**config.mk**
```make
export PLATFORM = ihp-sg13g2
export DESIGN_NAME = hazard_controller
export DESIGN_NICKNAME = d
export VERILOG_FILES = /design/src/rtl/riscv_pkg.sv /design/src/rtl/hazard_controller_sat_counter.sv /design/src/rtl/hazard_controller.sv
export SDC_FILE = /design/constraint.sdc
export NUM_CORES = 1
export LEC_CHECK = 0
export ABC_AREA = 1
export BUFFER_PORTS_ARGS = -buffer_cell sg13g2_buf_4
export CAP_MARGIN = 25
export CELL_PAD_IN_SITES_DETAIL_PLACEMENT = 1
export CELL_PAD_IN_SITES_GLOBAL_PLACEMENT = 2
export CORE_MARGIN = 24
export CORE_UTILIZATION = 38
export CTS_BUF_LIST = sg13g2_buf_16
export CTS_CLUSTER_SIZE = 7
export DETAILED_ROUTE_END_ITERATION = 12
export PLACE_DENSITY = 0.95
export SYNTH_ARGS = -nofsm -noshare
export SYNTH_HDL_FRONTEND = slang
export SYNTH_SLANG_ARGS = --single-unit
```
**constraint.sdc**
```tcl
create_clock -name clk -period 3.85 [get_ports clk]
set_clock_uncertainty 0.15 [all_clocks]
set_input_delay 0 -clock clk [delete_from_list [all_inputs] [get_ports clk]]
set_output_delay 0 -clock clk [all_outputs]
set_load 0.05 [all_outputs]
```
**src/rtl/riscv_pkg.sv**
```systemverilog
// Shared pipeline types and constants.
// Hazard FSM encoding and the architectural zero register.
package riscv_pkg;

    typedef enum logic [1:0] {
        HZ_RUN,
        HZ_MD_START,
        HZ_MD_BUSY
    } hz_state_t;

    localparam logic [4:0] REG_ZERO = 5'd0;

endpackage

```
**src/rtl/hazard_controller_sat_counter.sv**
```systemverilog
// Saturating event counter.
// Holds at all-ones instead of wrapping.
module sat_counter #(
    parameter int CNT_W = 32
) (
    input  logic             clk,
    input  logic             rst,
    input  logic             inc,
    output logic [CNT_W-1:0] cnt
);

    always_ff @(posedge clk or posedge rst) begin
        if (rst)
            cnt <= '0;
        else if (inc && cnt != '1)
            cnt <= cnt + CNT_W'(1);
    end

endmodule

```
**src/rtl/hazard_controller.sv**
```systemverilog
// Pipeline stall/flush sequencer.
// Load-use bubbles, MUL/DIV freeze, dmem waits, branch flushes.
module hazard_controller
    import riscv_pkg::*;
#(
    parameter int MD_TIMEOUT = 64,
    parameter int CNT_W      = 32
) (
    input  logic             clk,
    input  logic             rst,
    input  logic [4:0]       if_id_rs1,
    input  logic [4:0]       if_id_rs2,
    input  logic             id_uses_rs1,
    input  logic             id_uses_rs2,
    input  logic [4:0]       id_ex_rd,
    input  logic             id_ex_mem_read,
    input  logic             id_ex_is_md,
    input  logic             md_done,
    input  logic             ex_branch_taken,
    input  logic             dmem_stall,
    output logic             pc_stall,
    output logic             if_id_stall,
    output logic             id_ex_stall,
    output logic             ex_mem_stall,
    output logic             if_id_flush,
    output logic             id_ex_flush,
    output logic             ex_mem_bubble,
    output logic             md_start,
    output logic             md_error,
    output logic [CNT_W-1:0] stall_cnt,
    output logic [CNT_W-1:0] flush_cnt
);

    localparam int TW = $clog2(MD_TIMEOUT + 1);
    localparam logic [TW-1:0] T_MAX = TW'(MD_TIMEOUT - 1);

    hz_state_t     state, state_nxt;
    logic [TW-1:0] timer;
    logic          done_pend;
    logic          load_use, md_any, md_fin, md_to;

    assign load_use = id_ex_mem_read && id_ex_rd != REG_ZERO &&
        ((id_uses_rs1 && id_ex_rd == if_id_rs1) ||
         (id_uses_rs2 && id_ex_rd == if_id_rs2));

    assign md_any = md_done || done_pend;
    assign md_fin = state == HZ_MD_BUSY && md_any && !dmem_stall;
    // Timeout releases the pipe like a done so the MD op leaves EX.
    assign md_to  = state == HZ_MD_BUSY && !md_any && !dmem_stall &&
                    timer == T_MAX;

    always_ff @(posedge clk or posedge rst) begin
        if (rst) begin
            state     <= HZ_RUN;
            timer     <= '0;
            done_pend <= 1'b0;
            md_error  <= 1'b0;
        end else begin
            state <= state_nxt;
            if (state == HZ_MD_BUSY && timer != T_MAX)
                timer <= timer + TW'(1);
            else if (state != HZ_MD_BUSY)
                timer <= '0;
            if (state != HZ_MD_BUSY || md_fin)
                done_pend <= 1'b0;
            else if (md_done)
                done_pend <= 1'b1;
            if (md_to)
                md_error <= 1'b1;
        end
    end

    always_comb begin
        state_nxt = state;
        unique case (state)
            HZ_RUN:
                if (!dmem_stall && !ex_branch_taken && id_ex_is_md)
                    state_nxt = HZ_MD_START;
            HZ_MD_START:
                state_nxt = HZ_MD_BUSY;
            HZ_MD_BUSY:
                if (md_fin || md_to)
                    state_nxt = HZ_RUN;
            default:
                state_nxt = HZ_RUN;
        endcase
    end

    always_comb begin
        pc_stall      = 1'b0;
        if_id_stall   = 1'b0;
        id_ex_stall   = 1'b0;
        ex_mem_stall  = 1'b0;
        if_id_flush   = 1'b0;
        id_ex_flush   = 1'b0;
        ex_mem_bubble = 1'b0;
        md_start      = 1'b0;
        unique case (state)
            HZ_RUN: begin
                if (dmem_stall) begin
                    pc_stall     = 1'b1;
                    if_id_stall  = 1'b1;
                    id_ex_stall  = 1'b1;
                    ex_mem_stall = 1'b1;
                end else if (ex_branch_taken) begin
                    if_id_flush = 1'b1;
                    id_ex_flush = 1'b1;
                end else if (id_ex_is_md) begin
                    pc_stall      = 1'b1;
                    if_id_stall   = 1'b1;
                    id_ex_stall   = 1'b1;
                    ex_mem_bubble = 1'b1;
                end else if (load_use) begin
                    pc_stall    = 1'b1;
                    if_id_stall = 1'b1;
                    id_ex_flush = 1'b1;
                end
            end
            HZ_MD_START, HZ_MD_BUSY: begin
                md_start = state == HZ_MD_START;
                if (!(md_fin || md_to)) begin
                    pc_stall      = 1'b1;
                    if_id_stall   = 1'b1;
                    id_ex_stall   = 1'b1;
                    ex_mem_stall  = dmem_stall;
                    ex_mem_bubble = !dmem_stall;
                end
            end
            default: ;
        endcase
    end

    sat_counter #(.CNT_W(CNT_W)) u_stall_cnt (
        .clk (clk),
        .rst (rst),
        .inc (pc_stall),
        .cnt (stall_cnt)
    );

    sat_counter #(.CNT_W(CNT_W)) u_flush_cnt (
        .clk (clk),
        .rst (rst),
        .inc (if_id_flush),
        .cnt (flush_cnt)
    );

endmodule
```
==> results of run 1 <==
==> layer usage <==
metal   up-vias  share of wire, %  global-route usage, %  wire length, um
Metal4        0               1.8                 0.3770              315
Metal1     2036                 -                      -                -
Metal5        -                 0                      0                0
Metal2     1710                58                  17.91            10400
Metal3       31                40                  9.439             7146
==> cell families after synthesis <==
logic type,count (synthesis),synth area share (%)
and+or+nand+nor,298,32.58
DFF,75,46.53
buffers and inverters,73,7.307
xor gates and xnor gates,54,9.927
AOI/OAI and AO/OA,30,3.653
==> power by group <==
part | internal [uW] | total [uW] | switching (uW)
logic | 128 | 354 | 225
registers | 1120 | 1170 | 45.2
clock network | 640 | 914 | 273
total | 1890 | 2440 | 543
==> repair_timing <==
action,4_1_cts,5_1_grt
setup endpoints to repair,0,4
hold buffers,7,0
setup buffers,0,2
hold endpoints to repair,5,0
==> synthesized netlist by cell type, drive strengths merged <==
master	number	share of area (%)
xnor2	37	6.8
xor2	17	3.1
a22oi	1	0.14
dfrbpq	75	47
nor2	23	2.1
nand2	152	15
buf	21	3.7
inv	52	3.6
nand2b	6	0.69
and2	3	0.34
nor4	2	0.28
a21o	1	0.16
nor3	16	2.8
a21oi	18	2.1
a221oi	2	0.37
nor2b	12	1.4
o21ai	8	0.92
nand4	11	1.5
nand3	73	8.4
==> flip-flops by register name (all words and copies together), names as in the netlist <==
| name | count |
|---|---|
| timer | 7 |
| u_stall_cnt.cnt | 32 |
| state | 2 |
| done_pend | 1 |
| u_flush_cnt.cnt | 32 |
| md_error | 1 |
==> path summary, 6_finish.rpt <==
kind / from / to / slack (ns) / cells past startpoint
max: u_stall_cnt.cnt[0] / u_stall_cnt.cnt[9] / 0.44 / 17
min: ex_branch_taken / u_flush_cnt.cnt[9] / 0.04 / 5
max reg2reg: u_stall_cnt.cnt[0] / u_stall_cnt.cnt[9] / 0.44 / 17
min reg2reg: timer[6] / timer[6] / 0.12 / 1
max in group asynchronous: rst / u_stall_cnt.cnt[10] / 2.17 / 7
min in group asynchronous: rst / u_flush_cnt.cnt[31] / 0.40 / 3
==> stage by stage <==
stage	cells	hold slack, ns	worst slack [ns]
floorplan	530	-0.03840	1.098
global placement	640	0.03838	0.5729
detailed placement	640	0.05371	0.4289
CTS	669	0.04036	0.3614
global route	671	0.06890	0.1078
finish	671	0.03966	0.4428
==> worst max-delay path, delay by kind of cell, from the launching register on <==
family / cells / cell delay, ns
buffers and inverters: 3 / 0.54
flip-flops: 1 / 0.26
AND/OR/NAND/NOR: 14 / 2.33
==> area by class of cell <==
type	instances	share of cell area [%]
Sequential cell	75	36.08
Clock inverter	5	0.2672
Inverter	52	2.779
Clock buffer	17	7.572
Timing Repair Buffer	140	17.51
Multi-Input combinational cell	382	35.79
==> run_results.csv, run 1 <==
group,metric,value,unit
logic_synthesis,synthesis.nets,554,
worst_setup_path,startpoint_type,"flop",
pwr,p_leak,0.6270,uW
timing,period_needed,3.407,ns
logic_synthesis,synth_warnings,1,
route,detail-route-antenna-nets,0,
route,drt-total-wl,17860,um
layout,n_antenna_cell,0,
worst_setup_path,crit_chain,"nand2_2 > nor3_2 > nand4_1 > nor3_2 > nand4_1 > nor3_2 > nand4_1 > nor3_2 > nand4_1 > nor3_2 > nand3_1 > buf_4 > nand2_2 > buf_1 > buf_1 > nand2_1 > nand2_1",
place,routabilityCongestion,0.5459,
timing,finalSetupTns,0,ns
layout,layout_commonest_cell,"nand2_1",
pwr,p_per_area,239.2,nW/um^2
timing,hold_viol,0,
timing,fmax,0.2935,GHz
logic_synthesis,ys_ff_latch,75,
logic_synthesis,ys_types,26,
cts,htree_levels,4,
timing,grt_setup_unrepaired,"false",
timing,period_share,88.50,%
timing,slew_headroom,86.01,%
die,rows,37,
cts,path_clk_slew,0.02,ns
worst_setup_path,criticalPathCategory,"flop to flop",
global_route,grtUsageTotal,6.685,%
die,nWellTaps,0,
layout,final_cell_mix,"128 x nand2_1, 97 x buf_4, 75 x dfrbpq_1",
pwr,peakVddDrop,2513,uV
die,core_area,20140,sq um
logic_synthesis,syn_area,7896,sq um
layout,area_growth,28.97,%
timing,drv_fanout,1,
worst_setup_path,crit_arrival,3.34,ns
layout,seqCellArea,3674,sq um
route,dr.first_iter.drc_count,193,
die,die_h,192.2,um
logic_synthesis,yosysSeqAreaShare,46.53,%
route,drc,0,
logic_synthesis,syn_area_per_cell,14.90,sq um
worst_setup_path,slowest_stage,"nand4_1",
cts,worstSkewPairLatency,0.21,ns
global_route,grt_pass1_wl,28300,um
layout,final_core_util,50.57,%
cts,postCtsResizedCells,0,
pwr,power,2436,uW
cts,cts_tree,"done",
place,hpwl,13980,um
global_route,overflow,0,
run_status,status,"finished with violations",
timing,drv_slew,0,
place,dpl_cell_area,9250,sq um
global_route,grt_max_degree,17,
cts,cts_made_buffers,17,
worst_setup_path,cpMostUsedCell,"nor3_2",
layout,fin_area,10180,sq um
timing,setup-violations-final,0,
place,numPortBuffers,96,
cts,clk_path_buf_depth,2,
die,design.portCount,97,
route,via_count,3777,
die,die_area,36920,sq um
layout,final_nets,692,
die,start_util,39.21,%
cts,cts.sinks,75,
layout,multi_input_area,3645,sq um
timing,worst_pin_slew,0.3509,ns
logic_synthesis,synth_cells,530,
global_route,antenna_found_initial,0,
run_status,violations,"fanout limit",
worst_setup_path,slowest_delay,0.29,ns
layout,layout-drive-gt1-share,22.21,%
route,viasPerCell,5.629,
route,first_pass_iters,4,
global_route,grt_pass1_vias,4114,
worst_hold_path,hold_class,"primary input to flop",
worst_setup_path,required,3.79,ns
worst_setup_path,worstPathMaxFanout,8,
flow_run,drv_cap,0,
die,fp.dieW,192.2,um
layout,nFillCells,1381,
worst_setup_path,cp-end-kind,"flop",
cts,clock-root-buffer,"buf_16",
route,post_drt_wl_per_cell,26.61,um
No activity file was read; power rests on OpenSTA's default activity.
==> run 2, diff against run 1 <==
--- a/config.mk
+++ b/config.mk
@@ -6,16 +6,16 @@
 export NUM_CORES = 1
 export LEC_CHECK = 0
 export ABC_AREA = 1
-export BUFFER_PORTS_ARGS = -buffer_cell sg13g2_buf_4
 export CAP_MARGIN = 25
 export CELL_PAD_IN_SITES_DETAIL_PLACEMENT = 1
 export CELL_PAD_IN_SITES_GLOBAL_PLACEMENT = 2
 export CORE_MARGIN = 24
-export CORE_UTILIZATION = 38
+export CORE_UTILIZATION = 40
 export CTS_BUF_LIST = sg13g2_buf_16
 export CTS_CLUSTER_SIZE = 7
 export DETAILED_ROUTE_END_ITERATION = 12
-export PLACE_DENSITY = 0.95
+export DONT_BUFFER_PORTS = 1
+export PLACE_DENSITY = 0.92
 export SYNTH_ARGS = -nofsm -noshare
 export SYNTH_HDL_FRONTEND = slang
 export SYNTH_SLANG_ARGS = --single-unit
==> run 2 against run 1 <==
Effect of this change: the run still ends with fanout limit unresolved; die area down 3.8%; total power is 3.1% lower; via count shrank 4.4%; sequential share of layout area is 5.4 points higher; highest routed layer unchanged.
==> run_results.csv, run 2 (synthesized netlist as in run 1, its figures left out) <==
group,metric,value,unit
run_status,status,"finished with violations",
run_status,violations,"fanout limit",
cts,clk_path_buf_depth,2,
timing,hold_viol,0,
timing,setup-violations-final,0,
global_route,antenna_found_initial,0,
worst_hold_path,hold_end,"id_ex_flush",
route,drt-total-wl,17130,um
global_route,busiest_layer,"Metal2",
route,metal4_length,171,um
global_route,use_metal2,17.84,%
timing,drv_fanout,1,
layout,layout-drive-gt1-share,9.247,%
layout,reg_top3,"u_flush_cnt.cnt: 32 flops, u_stall_cnt.cnt: 32 flops, timer: 7 flops",
flow_run,drv_cap,0,
worst_setup_path,crit_arrival,3.35,ns
place,hpwl,13180,um
route,metal2_length,9809,um
place,place_inst,549,
die,rows,36,
pwr,p_leak,0.6189,uW
route,via_count,3612,
die,die_h,188.5,um
timing,fmax,0.2929,GHz
worst_setup_path,rrSetupSlack,0.44,ns
timing,holdWs,0.04688,ns
cts,cts.sinks,75,
timing,slew_headroom,69.87,%
place,place_ws,0.1902,ns
worst_hold_path,min-delay-start,"ex_branch_taken",
global_route,grt_pass1_wl,26980,um
die,start_util,41.40,%
route,route.metal3.wl,7145,um
worst_setup_path,worstPathMaxFanout,8,
cts,cts_made_buffers,17,
cts,path_clk_slew,0.02,ns
timing,period_share,88.67,%
pwr,p_per_area,266.4,nW/um^2
global_route,grt_max_degree,17,
layout,n_antenna_cell,0,
timing,worst_slack,0.4363,ns
layout,nFillCells,1369,
layout,seqCellArea,3674,sq um
timing,worst_pin_slew,0.7556,ns
cts,worstSkewPairLatency,0.21,ns
route,drc,0,
worst_setup_path,r2r_cells,17,
worst_setup_path,r2r-end,"u_flush_cnt.cnt[5]",
layout,final_nets,605,
global_route,grt_use_metal3,9.598,%
pwr,peakVddDrop,2290,uV
layout,multi_input_area,3645,sq um
layout,layout_commonest_cell,"nand2_1",
global_route,grtUsageTotal,6.626,%
timing,finalSetupTns,0,ns
route,post_drt_wl_per_cell,29.33,um
route,detail-route-antenna-nets,0,
place,routabilityCongestion,0.5223,
worst_setup_path,cp-end-kind,"flop",
worst_setup_path,required,3.79,ns
worst_setup_path,startpoint_type,"flop",
cts,htree_levels,4,
timing,grt_setup_unrepaired,"false",
die,design.portCount,97,
die,nWellTaps,0,
layout,final_cells,584,
timing,period_needed,3.414,ns
global_route,grt_pass1_vias,3774,
die,core_area,19070,sq um
global_route,metal4_usage,0,%
layout,area_growth,12.22,%
die,die_area,35530,sq um
global_route,overflow,0,
worst_hold_path,hold_depth,2,
place,numPortBuffers,0,
cts,cts_tree,"done",
timing,drv_slew,0,
worst_setup_path,timing.rr.start,"u_flush_cnt.cnt[4]",
cts,clock-root-buffer,"buf_16",
worst_hold_path,hold_class,"primary input to output port",
layout,final_cell_mix,"128 x nand2_1, 75 x dfrbpq_1, 73 x nand3_1",
route,viasPerCell,6.185,
die,fp.dieW,188.5,um
route,dr.first_iter.drc_count,239,
worst_setup_path,criticalPathCategory,"flop to flop",
route,first_pass_iters,4,
-- run 2: power by group --
group / switching [uW] / internal, uW
logic: 165 / 71.9
registers: 89.7 / 1120
clock network: 270 / 640
total: 525 / 1840
-- run 2: routing by layer --
| metal | share of wire [%] | vias up |
|---|---|---|
| Metal5 | 0 | - |
| Metal4 | 1.0 | 0 |
| Metal2 | 57 | 1698 |
| Metal1 | - | 1866 |
| Metal3 | 42 | 48 |
-- run 2: stage by stage --
stage,util [%],instance area (sq um),power [uW]
2_1_floorplan,-,7896,1407
3_3_place_gp,41.39,7894,1443
3_5_place_dp,41.39,7894,1455
4_1_cts,46.26,8823,2379
5_1_grt,46.46,8862,2440
6_report,46.46,8862,2361
-- run 2: what timing repair did --
item                                   4_1_cts  5_1_grt
setup buffers                                0        5
endpoints found under the hold margin        9        0
setup endpoints to repair                    0       38
hold buffers                                 8        0
gates resized for setup                      0        0
-- run 2: worst max-delay path by stage --
stage / depth (start not counted) / endpoint / startpoint
6_report: 17 / u_flush_cnt.cnt[5] / u_flush_cnt.cnt[4]
5_1_grt: 17 / u_flush_cnt.cnt[5] / u_flush_cnt.cnt[4]
4_1_cts: 16 / u_flush_cnt.cnt[26] / u_flush_cnt.cnt[3]
3_5_place_dp: 16 / u_flush_cnt.cnt[26] / u_flush_cnt.cnt[3]
3_3_place_gp: 16 / u_flush_cnt.cnt[26] / u_flush_cnt.cnt[3]
2_1_floorplan: 17 / u_flush_cnt.cnt[5] / u_flush_cnt.cnt[0]
-- run 2: area by class of cell --
class,count,share of cell area (%)
clock inverters,5,0.3071
inverters,52,3.194
multi-input cells,382,41.13
flip-flops and latches,75,41.46
clock buffers,17,8.702
repair buffers,53,5.201
-- run 2: critical path, cell delays in order, from the launching register on --
cell and delay [ns]:
dfrbpq_1 0.35, inv_1 0.13, nor3_2 0.16, nand3_1 0.22, nor3_2 0.18, nand4_1 0.26
nor3_2 0.18, nand4_1 0.23, nor3_2 0.20, nand4_1 0.16, buf_2 0.13, nor3_2 0.14
nand3_1 0.16, buf_1 0.15, buf_1 0.15, buf_1 0.19, nand3_1 0.07, nand2_1 0.07
==> run 3, diff against run 2 <==
==> constraint.sdc (replaced) <==
create_clock -name clk -period 3.65 [get_ports clk]
set_clock_uncertainty 0.15 [all_clocks]
set_input_delay 0 -clock clk [delete_from_list [all_inputs] [get_ports clk]]
set_output_delay 0 -clock clk [all_outputs]
set_load 0.05 [all_outputs]
==> run 3 against run 2 <==
Effect of this change: the run still ends with fanout limit unresolved; largest power group unchanged; critical path depth down 2; sequential share of layout area down 0.13 points; wire length about the same; setup slack worse by 0.050 ns; final cell count up 0.68%; clock power up 5.8%; total power up 6.1%; via count up 0.80%.
==> run_results.csv, run 3 (synthesized netlist as in run 1, its figures left out) <==
group,metric,value,unit
run_status,status,"finished with violations",
run_status,violations,"fanout limit",
worst_hold_path,hold_depth,2,
timing,worst_pin_slew,0.7482,ns
global_route,antenna_found_initial,0,
worst_setup_path,r2r_cells,15,
timing,period_share,89.42,%
layout,fin_area,8889,sq um
layout,nFillCells,1332,
pwr,power_switching,560.1,uW
timing,fmax,0.3064,GHz
timing,grt_setup_unrepaired,"false",
layout,multi_input_area,3645,sq um
die,core_area,19070,sq um
die,design.portCount,97,
layout,layout_commonest_cell,"nand2_1",
worst_setup_path,startpoint_type,"flop",
cts,cts_tree,"done",
timing,worst_slack,0.3862,ns
timing,slew_headroom,70.16,%
cts,worstSkewPairLatency,0.21,ns
pwr,p_leak,0.6252,uW
pwr,pwr-share-clk,38.5,%
route,drc,0,
place,hpwl,13100,um
timing,finalSetupTns,0,ns
route,dr.first_iter.drc_count,194,
place,routabilityCongestion,0.5279,
pwr,peakVddDrop,4409,uV
cts,cts.sinks,75,
timing,hold_viol,0,
cts,htree_levels,4,
timing,drv_slew,0,
place,place_ws,0.2809,ns
route,metal4_length,336,um
global_route,grtUsageTotal,6.550,%
layout,seqCellArea,3674,sq um
global_route,overflow,0,
pwr,p_sw_share,22.36,%
worst_setup_path,timing.rr.start,"u_stall_cnt.cnt[1]",
die,die_h,188.5,um
route,viasPerCell,6.192,
worst_setup_path,worstPathMaxFanout,8,
die,die_area,35530,sq um
route,detail-route-antenna-nets,0,
route,via_count,3641,
layout,final_nets,609,
layout,area_growth,12.57,%
route,post_drt_wl_per_cell,29.11,um
worst_setup_path,crit_start,"u_stall_cnt.cnt[1]",
worst_hold_path,hold_end,"id_ex_flush",
cts,clk_path_buf_depth,2,
pwr,comb_power_share,13.1,%
layout,layout-drive-gt1-share,9.014,%
pwr,p_seq_share,48.4,%
layout,n_antenna_cell,0,
route,first_pass_iters,4,
route,route.metal3.wl,7145,um
die,start_util,41.40,%
global_route,grt_pass1_vias,3757,
worst_hold_path,hold_class,"primary input to output port",
route,metal2_length,9636,um
worst_setup_path,cp-end-kind,"flop",
layout,reg_top3,"u_flush_cnt.cnt: 32 flops, u_stall_cnt.cnt: 32 flops, timer: 7 flops",
global_route,grt_max_degree,17,
pwr,p_per_area,281.9,nW/um^2
cts,cts_made_buffers,17,
place,numPortBuffers,0,
timing,holdWs,0.05157,ns
global_route,grt_pass1_wl,26670,um
layout,final_cell_mix,"128 x nand2_1, 75 x dfrbpq_1, 73 x nand3_1",
die,nWellTaps,0,
cts,clock-root-buffer,"buf_16",
die,fp.dieW,188.5,um
worst_setup_path,crit_arrival,3.20,ns
pwr,power,2505,uW
worst_setup_path,required,3.59,ns
worst_setup_path,criticalPathCategory,"flop to flop",
worst_setup_path,rrSetupSlack,0.39,ns
route,drt-total-wl,17120,um
flow_run,drv_cap,0,
timing,drv_fanout,1,
cts,path_clk_slew,0.02,ns
worst_setup_path,r2r-end,"u_stall_cnt.cnt[7]",
pwr,internal-power,1945,uW
place,dpl_cell_area,7953,sq um
timing,setup-violations-final,0,
worst_hold_path,min-delay-start,"ex_branch_taken",
die,rows,36,
timing,period_needed,3.264,ns
[run 3: cell count changes in the layout (fill, tap and decap cells not counted)]
cell   delta
buf_2     -1
buf_1     +5
[run 3: final cells by class]
class	count	share of cell area, %
clock buffers	17	8.675
clock inverters	5	0.3062
inverters	52	3.184
multi-input cells	382	41.01
flip-flops and latches	75	41.33
repair buffers	57	5.491
[run 3: metal layers]
metal,part of all wire [%],track usage [%],vias to the layer above
Metal1,-,-,1877
Metal4,2.0,0.09927,0
Metal5,0,0,-
Metal3,42,9.723,56
Metal2,56,17.24,1708
[run 3: worst max path at each step]
stage	to	cells past startpoint
floorplan	u_flush_cnt.cnt[5]	17
global placement	u_stall_cnt.cnt[9]	15
detailed placement	u_flush_cnt.cnt[20]	16
CTS	u_flush_cnt.cnt[17]	16
global route	u_stall_cnt.cnt[7]	15
finish	u_stall_cnt.cnt[7]	15
[run 3: worst max-delay path: stages, from the launching register on]
cell,delay (ns)
dfrbpq_1,0.18
nand2_2,0.08
nor3_2,0.18
nand4_1,0.28
nor3_2,0.21
nand4_1,0.26
nor3_2,0.19
nand4_1,0.29
nor3_2,0.18
nand4_1,0.17
nor3_2,0.15
nand3_1,0.29
nand2_2,0.17
buf_1,0.22
nand2_1,0.10
nand2_1,0.05
[run 3: stage by stage]
stage / instances / utilization (%)
after global placement: 557 / 41.70
final: 588 / 46.60
after detailed placement: 557 / 41.70
after floorplan: 530 / -
after CTS: 587 / 46.57
after global routing: 588 / 46.60
[run 3: timing repair]
action,4_1_cts,5_1_grt
gates resized for setup,0,0
setup buffers,0,1
hold endpoints to repair,11,0
endpoints found under the setup margin,0,16
hold buffers,8,0
[run 3: power by group through the flow]
| stage | logic, uW | clock network [uW] | registers, uW |
|---|---|---|---|
| after floorplan | 175 | 0 | 1310 |
| after global placement | 313 | 0 | 1220 |
| after detailed placement | 323 | 0 | 1220 |
| after CTS | 331 | 980 | 1210 |
| after global routing | 358 | 1010 | 1220 |
| final | 328 | 963 | 1210 |
